## src/rtl/accel_time_pkg.sv

```systemverilog
// Shared types and the quadrature (Gray) step decoder for the accelerometer
// pickoff time processor.
package accel_time_pkg;

  typedef enum logic [1:0] {
    STEP_NONE = 2'd0,
    STEP_UP   = 2'd1,
    STEP_DN   = 2'd2,
    STEP_ILL  = 2'd3
  } step_e;

  // Map {Q,R} onto a 2-bit phase index (00,01,11,10 -> 0,1,2,3) and classify
  // the phase difference.
  function automatic step_e gray_step(input logic [1:0] prev, input logic [1:0] cur);
    logic [1:0] p;
    logic [1:0] c;
    logic [1:0] d;
    p = {prev[1], prev[1] ^ prev[0]};
    c = {cur[1], cur[1] ^ cur[0]};
    d = c - p;
    case (d)
      2'd0:    gray_step = STEP_NONE;
      2'd1:    gray_step = STEP_UP;
      2'd3:    gray_step = STEP_DN;
      default: gray_step = STEP_ILL;
    endcase
  endfunction

endpackage

```

## src/rtl/accel_chan.sv

```systemverilog
// One pickoff channel: previous phase, primed flag, wrapping accumulator and
// sticky illegal-transition flag, with read-and-clear that keeps the current step.
module accel_chan
  import accel_time_pkg::*;
#(
  parameter int CNT_W = 12
) (
  input  logic                    clk,
  input  logic                    rst_n,
  input  logic                    qual,
  input  logic                    halt,
  input  logic [1:0]              qr,
  input  logic                    clr,
  output logic signed [CNT_W-1:0] acc,
  output logic                    err
);

  logic [1:0]              prev;
  logic                    primed;
  step_e                   step;
  logic signed [CNT_W-1:0] delta;
  logic                    ill;

  always_comb begin
    step  = STEP_NONE;
    delta = '0;
    if (qual && primed) step = gray_step(prev, qr);
    case (step)
      STEP_UP: delta = {{(CNT_W-1){1'b0}}, 1'b1};
      STEP_DN: delta = '1;
      default: delta = '0;
    endcase
    ill = (step == STEP_ILL);
  end

  always_ff @(posedge clk) begin
    if (!rst_n) begin
      prev   <= 2'b00;
      primed <= 1'b0;
      acc    <= '0;
      err    <= 1'b0;
    end else begin
      // Holding primed low for the whole halt forces a fresh prime on resume.
      if (halt) begin
        primed <= 1'b0;
      end else if (qual) begin
        prev   <= qr;
        primed <= 1'b1;
      end
      if (clr) begin
        acc <= delta;
        err <= ill;
      end else begin
        acc <= acc + delta;
        err <= err | ill;
      end
    end
  end

endmodule

```

## src/rtl/accel_time_proc_n.sv

```systemverilog
// N-channel accelerometer pickoff processor: input synchronisers, halt status,
// per-channel step accumulators and a one-cycle read-and-clear port.
module accel_time_proc_n
  import accel_time_pkg::*;
#(
  parameter int N_CH  = 3,
  parameter int CNT_W = 12
) (
  input  logic             SIM_CLK,
  input  logic             SIM_RST,
  input  logic             SAMPLE,
  input  logic [N_CH-1:0]  Q,
  input  logic [N_CH-1:0]  R,
  input  logic             HLT,
  input  logic             RD_REQ,
  input  logic [2:0]       RD_CH,
  output logic             RD_ACK,
  output logic [CNT_W-1:0] RD_DATA,
  output logic             RD_ERR,
  output logic             HALT
);

  logic [N_CH-1:0]  q_p0, q_p1, r_p0, r_p1;
  logic             hlt_p0, hlt_p1;
  logic             qual;
  logic             sel_ok;
  logic [CNT_W-1:0] acc_arr [N_CH];
  logic [N_CH-1:0]  err_arr;
  logic [CNT_W-1:0] rd_data_nxt;
  logic             rd_err_nxt;

  // Stage p0/p1: two-flop synchronisers; HALT is one more register on top.
  always_ff @(posedge SIM_CLK) begin
    if (!SIM_RST) begin
      q_p0   <= '0;
      q_p1   <= '0;
      r_p0   <= '0;
      r_p1   <= '0;
      hlt_p0 <= 1'b0;
      hlt_p1 <= 1'b0;
      HALT   <= 1'b0;
    end else begin
      q_p0   <= Q;
      q_p1   <= q_p0;
      r_p0   <= R;
      r_p1   <= r_p0;
      hlt_p0 <= HLT;
      hlt_p1 <= hlt_p0;
      HALT   <= hlt_p1;
    end
  end

  assign qual   = SAMPLE & ~HALT;
  assign sel_ok = ({29'd0, RD_CH} < 32'(N_CH));

  for (genvar g = 0; g < N_CH; g++) begin : g_chan
    accel_chan #(.CNT_W(CNT_W)) u_chan (
      .clk   (SIM_CLK),
      .rst_n (SIM_RST),
      .qual  (qual),
      .halt  (HALT),
      .qr    ({q_p1[g], r_p1[g]}),
      .clr   (RD_REQ && sel_ok && (RD_CH == 3'(g))),
      .acc   (acc_arr[g]),
      .err   (err_arr[g])
    );
  end

  always_comb begin
    rd_data_nxt = '0;
    rd_err_nxt  = 1'b0;
    if (RD_REQ) begin
      if (sel_ok) begin
        for (int i = 0; i < N_CH; i++) begin
          if (RD_CH == 3'(i)) begin
            rd_data_nxt = acc_arr[i];
            rd_err_nxt  = err_arr[i];
          end
        end
      end else begin
        rd_err_nxt = 1'b1;
      end
    end
  end

  // Read response stage: outputs are zero whenever no acknowledge is issued.
  always_ff @(posedge SIM_CLK) begin
    if (!SIM_RST) begin
      RD_ACK  <= 1'b0;
      RD_DATA <= '0;
      RD_ERR  <= 1'b0;
    end else begin
      RD_ACK  <= RD_REQ;
      RD_DATA <= rd_data_nxt;
      RD_ERR  <= rd_err_nxt;
    end
  end

endmodule

```

## config.mk

```make
export PLATFORM = asap7
export DESIGN_NAME = accel_time_proc_n
export DESIGN_NICKNAME = d
export VERILOG_FILES = /design/src/rtl/accel_time_pkg.sv /design/src/rtl/accel_chan.sv /design/src/rtl/accel_time_proc_n.sv
export SDC_FILE = /design/constraint.sdc
export NUM_CORES = 1
export LEC_CHECK = 0
export CORE_ASPECT_RATIO = 1.4
export CORE_MARGIN = 1.2
export CORE_UTILIZATION = 35
export CORNER = BC
export CTS_BUF_LIST = BUFx4_ASAP7_75t_R
export DETAILED_ROUTE_END_ITERATION = 8
export DONT_BUFFER_PORTS = 1
export SLEW_MARGIN = 20
export SYNTH_ARGS = -nofsm -noshare
export SYNTH_HDL_FRONTEND = slang
export SYNTH_SLANG_ARGS = --single-unit
```

## constraint.sdc

```tcl
# times in ps, capacitances in fF
create_clock -name SIM_CLK -period 630 [get_ports SIM_CLK]
set_input_delay 94.5 -clock SIM_CLK [delete_from_list [all_inputs] [get_ports SIM_CLK]]
set_output_delay 94.5 -clock SIM_CLK [all_outputs]
set_load 2 [all_outputs]
```

==> flow_summary.toml, run 1 <==
[clocking]
postCtsSetupRepairBufs = 0
clockBufferDepth = 2
cts_resized = 0
root_buffer = "BUFx4"
cts_sinks = 75
postCtsHoldBufs = 0
clk_latency_ps = 49
cts_tree = "done"
cts_max_level = 3
path_clk_slew_ps = 19
cts_made_buffers = 9

[layout]
stdcell_area_um2 = 73.5
drive_gt1_frac = 0.275
area_growth_pct = 2.15
num_antenna_cells = 0
num-nets-final = 565

[outcome]
outcome = "finished, final reports clean"

[global_route]
grtUsageTotal = 0.0613
grt_util_m3 = 0.128
grt_max_degree = 41
grt_overflow = 0
grt_pass1_vias = 4575
busiest_layer = "M2"
grt_pass1_wl_mm = 2.24
m2_usage = 0.133
gr-usage-m4 = 0.0189

[route]
antenna_left = 0
drt_iter0_markers = 195
num_vias = 5073
drc = 0
via_per_inst = 7.50
drt-pass1-iter-count = 4
routed_wl_mm = 1.40
avgRoutedWirePerCell_um = 2.06

[timing]
hold_viol_final = 0
fin_crit_ps = 407
hold-worst-slack_ps = 30.8
setup_slack_ps = 223
slew_viol_final = 0
max_freq_ghz = 2.46
max_slew_margin = 0.593
rsz0062_at_grt = "false"
finalSetupViolCount = 0
tns_ps = 0
fin_crit_sh = 0.645
worst_slew_pin_slew_ps = 130
finClkSkew_ps = 3.26

[logic_synthesis]
synthAdderAreaFrac = 0.00851
syn_area_um2 = 72.0
synth_fp_nets = 599
syn_avg_cell_area_um2 = 0.124
synthArstFlopShare = 0
yosys.area_share.xor_xnor = 0.0782
synth-simple-area-share = 0.251
yosysWarnings = 1
seq_area_frac_synth = 0.304
synth_compound_area_frac = 0.271
synth_comb_area_leader = "compound AO/OA/AOI/OAI gates"
synthFlopType = "DFFHQNx1"
postSynthCellCount = 582
synth.distinct_cells = 40
ys_ff_latch = 75

[place]
place_ws_ps = 180
globalplace.congestion = 0.540
hpwl_mm = 1.00
portBuffers = 0
place_area_um2 = 72.2

[critical_path]
crit_required_ps = 670
start_kind = "register"
path_max_fanout = 27
crit_type = "register to register"
critPathArrivalTime_ps = 447
end_kind = "register"

[pwr]
ir_drop_uv = 1130
power-per-cell-area_nw_per_um2 = 4820
leakagePower_nw = 45.2
power.total_mw = 0.354

[floorplan]
initial_core_util = 0.357
rows = 62
die_y_um = 19.4
die-area_um2 = 281
die_x_um = 14.5
io_pins = 29
core_area_um2 = 202

[min_path]
hold_path.class = "register to register"

[run]
cap_violations = 0
==> critical path: stages, from the launching register on <==
cell	delay, ps
DFFHQNx1	47
NAND2x1	26
BUFx3	31
OR4x1	28
BUFx3	27
INVx2	29
FAx1	45
OR4x1	36
OR5x1	33
AO21x1	15
OA21x2	13
XOR2x2	26
AND3x1	18
OA21x2	15
==> kinds of logic after synthesis <==
kind of cell	Yosys count
and+or+nand+nor	189
AOI/OAI and AO/OA	174
DFF	75
xor gates and xnor gates	35
buffers and inverters	106
adders and majority gates	3
==> report_power, final <==
group | switching, mW | internal, mW | leakage, nW
clock | 0.0675 | 0.0387 | 0.978
combinational | 0.0250 | 0.0284 | 31.9
sequential | 0.00908 | 0.186 | 12.3
total | 0.102 | 0.253 | 45.2
==> per-stage QoR <==
step	utilization	instances
floorplan	-	582
global placement	0.358	661
detailed placement	0.358	661
CTS	0.365	676
global route	0.365	676
finish	0.365	676
==> routing by layer <==
| metal | vias to the layer above | routed length, um |
|---|---|---|
| M3 | 261 | 711 |
| M5 | 0 | 30 |
| M6 | 0 | 0 |
| M2 | 2783 | 547 |
| M1 | 1999 | - |
| M4 | 30 | 106 |
| M7 | - | 0 |
==> cell usage after synthesis, types with 20 or more instances <==
master     n  area (um2)
AND2x2    24        2.10
AND3x1    24        2.10
AO21x1    43        3.76
AOI21x1   26        3.03
BUFx2     43        3.13
DFFHQNx1  75        21.9
INVx1     55        2.41
NAND2x1   36        3.15
OA21x2    46        4.69
OR3x1     22        1.92
OR4x1     20        2.04
XOR2x2    21        3.37
==> flip-flops by register name (all words and copies together), names as in the netlist, 3 cells and up <==
signal and flops:
g_chan.u_chan.err 3, q_p1 3, r_p1 3, q_p0 3
r_p0 3, g_chan.u_chan.prev 6, g_chan.u_chan.acc 36, RD_DATA 12
==> worst paths after layout <==
path / from / end / slack [ps] / cells after the start
max reg2reg: HALT / g_chan[1].u_chan.acc[10] / 223 / 13
max: HALT / g_chan[1].u_chan.acc[10] / 223 / 13
min reg2reg: q_p0[0] / q_p1[0] / 31 / 1
min: q_p0[0] / q_p1[0] / 31 / 1
==> layout by cell type, fill, tap and decap left out, types with 2 or more instances in the layout <==
cell type | netlist | final
BUFx4 | 0 | 9
OR2x2 | 4 | 4
OR4x1 | 20 | 20
AOI21x1 | 26 | 26
AND5x1 | 6 | 6
OA211x2 | 13 | 13
OR3x1 | 22 | 22
AO221x1 | 5 | 5
OAI21x1 | 4 | 4
AND4x1 | 17 | 17
INVx1 | 55 | 55
AOI22x1 | 2 | 2
XOR2x2 | 21 | 21
XNOR2x2 | 13 | 13
NOR2x1 | 17 | 17
OA21x2 | 46 | 46
DFFHQNx1 | 75 | 75
AO32x1 | 17 | 17
AND3x1 | 24 | 24
BUFx3 | 4 | 4
AO22x1 | 2 | 2
AO21x1 | 43 | 43
AOI211x1 | 13 | 13
NOR3x1 | 2 | 2
FAx1 | 3 | 3
OR5x1 | 9 | 9
NAND2x1 | 36 | 36
AND4x2 | 3 | 3
INVx2 | 2 | 6
AND2x2 | 24 | 24
==> layout make-up <==
cell class / instances / area, um2
clock inverter: 6 / 0.437
sequential: 75 / 21.9
tap: 124 / 3.62
timing repair buffer: 4 / 0.350
fill: 965 / 128
inverter: 57 / 2.52
clock buffer: 9 / 0.919
multi-input combinational: 401 / 43.8
Power figures use the tool's default switching activity.
==> run 2, diff against run 1 <==
==> constraint.sdc (replaced) <==
# times in ps, capacitances in fF
create_clock -name SIM_CLK -period 360 [get_ports SIM_CLK]
set_input_delay 54 -clock SIM_CLK [delete_from_list [all_inputs] [get_ports SIM_CLK]]
set_output_delay 54 -clock SIM_CLK [all_outputs]
set_load 2 [all_outputs]
==> run 2 against run 1 <==
Non-clock buffer count up 13. Sequential share of layout area decreased by 0.49 points. Clock-buffer cell count increased by 1. Worst hold slack lost 26 ps. Flip-flop and latch count did not move. First-iteration DRC count fell by 55%. Design area grew 1.7%. Total power rose by 77%. Utilization up 0.61 points. Setup slack worse by 190 ps. Via count fell by 0.39%. Clock power rose by 81%.
==> flow_summary.toml, run 2 (same netlist as run 1, synthesis figures left out) <==
[clocking]
cts_made_buffers = 9
clockBufferDepth = 2
path_clk_slew_ps = 18
clk_latency_ps = 49
cts_sinks = 75
postCtsSetupRepairBufs = 0
cts_resized = 0
postCtsHoldBufs = 0
root_buffer = "BUFx4"
cts_tree = "done"
cts_max_level = 3

[layout]
largest_reg_flops = 36
area_growth_pct = 3.85
num_antenna_cells = 0
final_cell_mix = "DFFHQNx1, INVx1, OA21x2"
fill_cells = 967
reg.largest.list = "g_chan.u_chan.acc: 36 flops, RD_DATA: 12 flops, g_chan.u_chan.prev: 6 flops"
top_register = "g_chan.u_chan.acc"
post-route-util = 0.371
num-nets-final = 578
final_common_cell = "DFFHQNx1"
drive_gt1_frac = 0.293

[critical_path]
cp_slowest_stage_delay_ps = 53
start_kind = "register"
path_max_fanout = 4
crit_type = "register to register"
critPathArrivalTime_ps = 373
path_buf_inv = 1
end_kind = "register"
crit_required_ps = 403
r2r_setup_slack_ps = 30
cpLargestDelayFamily = "simple AND/OR/NAND/NOR gates"
critical_path.cell_chain = "XOR2x2, XNOR2x2, NAND2x1, OR2x2, INVx1, FAx1, OR4x1, OR5x1, AO21x1, OA21x2, XOR2x2, AND3x1, OA21x2"
critical_path.slowest_cell = "DFFHQNx1"

[route]
via_per_inst = 7.32
drt_iter0_markers = 87
drt-pass1-iter-count = 4
antenna_left = 0
routed_wl_mm = 1.41
num_vias = 5053
avgRoutedWirePerCell_um = 2.05
drc = 0

[pwr]
power-per-cell-area_nw_per_um2 = 8400
power.total_mw = 0.628
leakagePower_nw = 46.9
ir_drop_uv = 1860

[timing]
max_slew_margin = 0.713
finalSetupViolCount = 0
max_freq_ghz = 3.03
finClkSkew_ps = 3.61
hold_viol_final = 0
slew_viol_final = 0
fin_crit_sh = 0.918
worst_slew_pin_slew_ps = 91.9
rsz0062_at_grt = "false"
setup_slack_ps = 29.5
tns_ps = 0
fin_crit_ps = 330

[global_route]
grt_max_degree = 41
grt_overflow = 0
grtUsageTotal = 0.0618
grt_pass1_wl_mm = 2.25
grt_pass1_vias = 4645

[place]
globalplace.congestion = 0.545
hpwl_mm = 1.02
portBuffers = 0
place_ws_ps = 25.2

[floorplan]
die_x_um = 14.5
io_pins = 29
core_area_um2 = 202
rows = 62
die-area_um2 = 281
die_y_um = 19.4
initial_core_util = 0.357

[outcome]
outcome = "finished, final reports clean"

[run]
cap_violations = 0

[min_path]
hold_path.class = "input pin to register"
run 2: worst reg2reg max path, stage delays in order, from the launching register on:
cell and delay, ps:
DFFHQNx1 53, XOR2x2 36, XNOR2x2 23, NAND2x1 8, OR2x2 21, INVx1 10, FAx1 20, OR4x1 33
OR5x1 34, AO21x1 16, OA21x2 13, XOR2x2 26, AND3x1 18, OA21x2 15
run 2: worst paths after layout:
path / startpoint / to / depth (start not counted)
max: g_chan[1].u_chan.prev[0] / g_chan[1].u_chan.acc[10] / 13
min: Q[0] / q_p0[0] / 1
max reg2reg: g_chan[1].u_chan.prev[0] / g_chan[1].u_chan.acc[10] / 13
min reg2reg: r_p0[2] / r_p1[2] / 1
run 2: report_power, final:
| group | internal [mW] | switching [mW] | leakage (nW) |
|---|---|---|---|
| logic | 0.0514 | 0.0460 | 33.6 |
| registers | 0.325 | 0.0138 | 12.3 |
| clock network | 0.0737 | 0.118 | 1.04 |
| total | 0.450 | 0.178 | 46.9 |
run 2: routing by layer:
metal	wire length, um	vias to the layer above	global-route usage
M7	0	-	0
M6	0	0	0
M5	32	0	0.0186
M4	97	23	0.0206
M3	742	198	0.131
M2	541	2805	0.129
M1	-	2027	-
run 2: area by class of cell:
cell class	instances	area, um2	area share
Multi-Input combinational cell	401	43.8	0.586
Sequential cell	75	21.9	0.293
Tap cell	124	3.62	0.0484
Inverter	57	2.52	0.0337
Timing Repair Buffer	17	1.49	0.0199
Clock buffer	10	1.02	0.0137
Clock inverter	6	0.423	0.00566
run 2: through the flow:
stage	cells	hold WS, ps	area (um2)
3_5_place_dp	674	33.3	73.3
6_report	690	4.64	74.8
5_1_grt	690	0.518	74.8
2_1_floorplan	582	32.8	72.0
3_3_place_gp	674	33.1	73.3
4_1_cts	690	2.84	74.8
==> run 3, diff against run 2 <==
--- a/config.mk
+++ b/config.mk
@@ -5,13 +5,13 @@
 export SDC_FILE = /design/constraint.sdc
 export NUM_CORES = 1
 export LEC_CHECK = 0
+export BUFFER_PORTS_ARGS = -buffer_cell BUFx2_ASAP7_75t_R
 export CORE_ASPECT_RATIO = 1.4
 export CORE_MARGIN = 1.2
 export CORE_UTILIZATION = 35
 export CORNER = BC
 export CTS_BUF_LIST = BUFx4_ASAP7_75t_R
 export DETAILED_ROUTE_END_ITERATION = 8
-export DONT_BUFFER_PORTS = 1
 export SLEW_MARGIN = 20
 export SYNTH_ARGS = -nofsm -noshare
 export SYNTH_HDL_FRONTEND = slang
==> run 3 against run 2 <==
Cell count increased by 4.8%. Wire length increased by 1.6%. Non-clock buffer count increased by 33. Clock-buffer cell count decreased by 1. Sequential power about the same. Critical path depth unchanged. Clock skew decreased by 0.21 ps. Via count increased by 1.5%. Maximum frequency increased by 0.54%. Utilization increased by 1.2 points. Die area unchanged.
==> flow_summary.toml, run 3 (same netlist as run 1, synthesis figures left out) <==
[timing]
fin_crit_sh = 0.913
slew_viol_final = 0
worst_slew_pin_slew_ps = 92.3
hold-worst-slack_ps = 15.7
max_slew_margin = 0.711
hold_viol_final = 0
finClkSkew_ps = 3.40
max_freq_ghz = 3.04
fin_crit_ps = 329
finalSetupViolCount = 0
tns_ps = 0
rsz0062_at_grt = "false"

[layout]
largest_reg_flops = 36
final_cell_mix = "DFFHQNx1, INVx1, OA21x2"
area_growth_pct = 7.25
top_register = "g_chan.u_chan.acc"
reg.largest.list = "g_chan.u_chan.acc: 36 flops, RD_DATA: 12 flops, g_chan.u_chan.prev: 6 flops"
num_antenna_cells = 0
final_common_cell = "DFFHQNx1"
drive_gt1_frac = 0.332
num-nets-final = 611

[global_route]
grt_max_degree = 32
grtUsageTotal = 0.0630
grt_pass1_wl_mm = 2.30
grt_pass1_vias = 4813
grt_overflow = 0

[clocking]
postCtsSetupRepairBufs = 0
postCtsHoldBufs = 0
path_clk_slew_ps = 18
cts_resized = 0
clk_latency_ps = 49
root_buffer = "BUFx4"
cts_tree = "done"
cts_max_level = 3
clockBufferDepth = 2
cts_made_buffers = 9
cts_sinks = 75

[route]
num_vias = 5127
antenna_left = 0
drc = 0
drt-pass1-iter-count = 4
via_per_inst = 7.09
drt_iter0_markers = 128
routed_wl_mm = 1.44
avgRoutedWirePerCell_um = 1.98

[critical_path]
r2r_cells = 13
critical_path.cell_chain = "XOR2x2, XNOR2x2, NAND2x1, OR2x2, INVx1, FAx1, OR4x1, OR5x1, AO21x1, OA21x2, XOR2x2, AND3x1, OA21x2"
critPathArrivalTime_ps = 370
r2r_setup_slack_ps = 31
cp_slowest_stage_delay_ps = 52
end_kind = "register"
regToRegStartpoint = "q_p1[1]"
start_kind = "register"
r2r-end = "g_chan[1].u_chan.acc[10]"
critical_path.slowest_cell = "DFFHQNx1"
crit_required_ps = 401
path_max_fanout = 4
crit_type = "register to register"

[floorplan]
core_area_um2 = 202
initial_core_util = 0.357
die_x_um = 14.5
rows = 62
die_y_um = 19.4
die-area_um2 = 281
io_pins = 29

[pwr]
leakagePower_nw = 48.9
ir_drop_uv = 2090
power.total_mw = 0.631
power-per-cell-area_nw_per_um2 = 8170

[min_path]
hold-path-endpoint = "q_p0[1]"
worstHoldStart = "Q[1]"
hold_path.class = "input pin to register"
holdPathStages = 2

[run]
cap_violations = 0

[place]
hpwl_mm = 1.04
portBuffers = 28
globalplace.congestion = 0.551

[outcome]
outcome = "finished, final reports clean"
run 3: cell types whose count changed in the layout (fill, tap and decap cells not counted):
cell    before  now
INVx2        6    8
INVx5        1    0
BUFx2        0   28
BUFx4       10    9
BUFx3       17   21
BUFx6f       0    1
run 3: worst max path at each step:
stage,start,to,slack (ps)
final,q_p1[1],g_chan[1].u_chan.acc[10],31
after global routing,q_p1[1],g_chan[1].u_chan.acc[10],24
after floorplan,SAMPLE,g_chan[2].u_chan.acc[10],6
after detailed placement,SAMPLE,g_chan[2].u_chan.acc[10],20
after global placement,SAMPLE,g_chan[2].u_chan.acc[10],21
after CTS,q_p1[1],g_chan[1].u_chan.acc[10],34
run 3: report_power, final:
part / switching [mW] / leakage [nW] / total [mW] / internal [mW]
clock network: 0.117 / 0.946 / 0.184 / 0.0667
registers: 0.0137 / 12.3 / 0.339 / 0.325
logic: 0.0522 / 35.7 / 0.108 / 0.0559
total: 0.183 / 48.9 / 0.631 / 0.448
run 3: worst max-delay path: cells and delay by family (launching register included):
kind            cells  cell delay, ps
xor+xnor            3              81
fa+ha+maj           1              20
simple gates        5             113
flops               1              52
compound gates      3              44
buf+inv             1              11
run 3: through the flow:
step | area, um2 | worst slack (ps) | std cells | util
floorplan | 72.0 | 5.61 | 582 | -
global placement | 75.8 | 21.4 | 707 | 0.376
detailed placement | 75.8 | 20.0 | 707 | 0.376
CTS | 77.2 | 33.5 | 723 | 0.383
global route | 77.2 | 24.1 | 723 | 0.383
finish | 77.2 | 31.3 | 723 | 0.383
run 3: layer usage:
metal	global-route usage	wire, um	vias to the layer above
M5	0.0178	28	0
M7	0	0	-
M2	0.131	556	2828
M4	0.0161	77	20
M3	0.139	772	186
M1	-	-	2093
M6	0	0	0
run 3: layout make-up:
| type | count | area [um2] |
|---|---|---|
| Inverter | 57 | 2.52 |
| Sequential cell | 75 | 21.9 |
| Clock buffer | 9 | 0.919 |
| Timing Repair Buffer | 50 | 4.02 |
| Multi-Input combinational cell | 401 | 43.8 |
| Tap cell | 124 | 3.62 |
| Fill cell | 985 | 124 |
| Clock inverter | 7 | 0.437 |
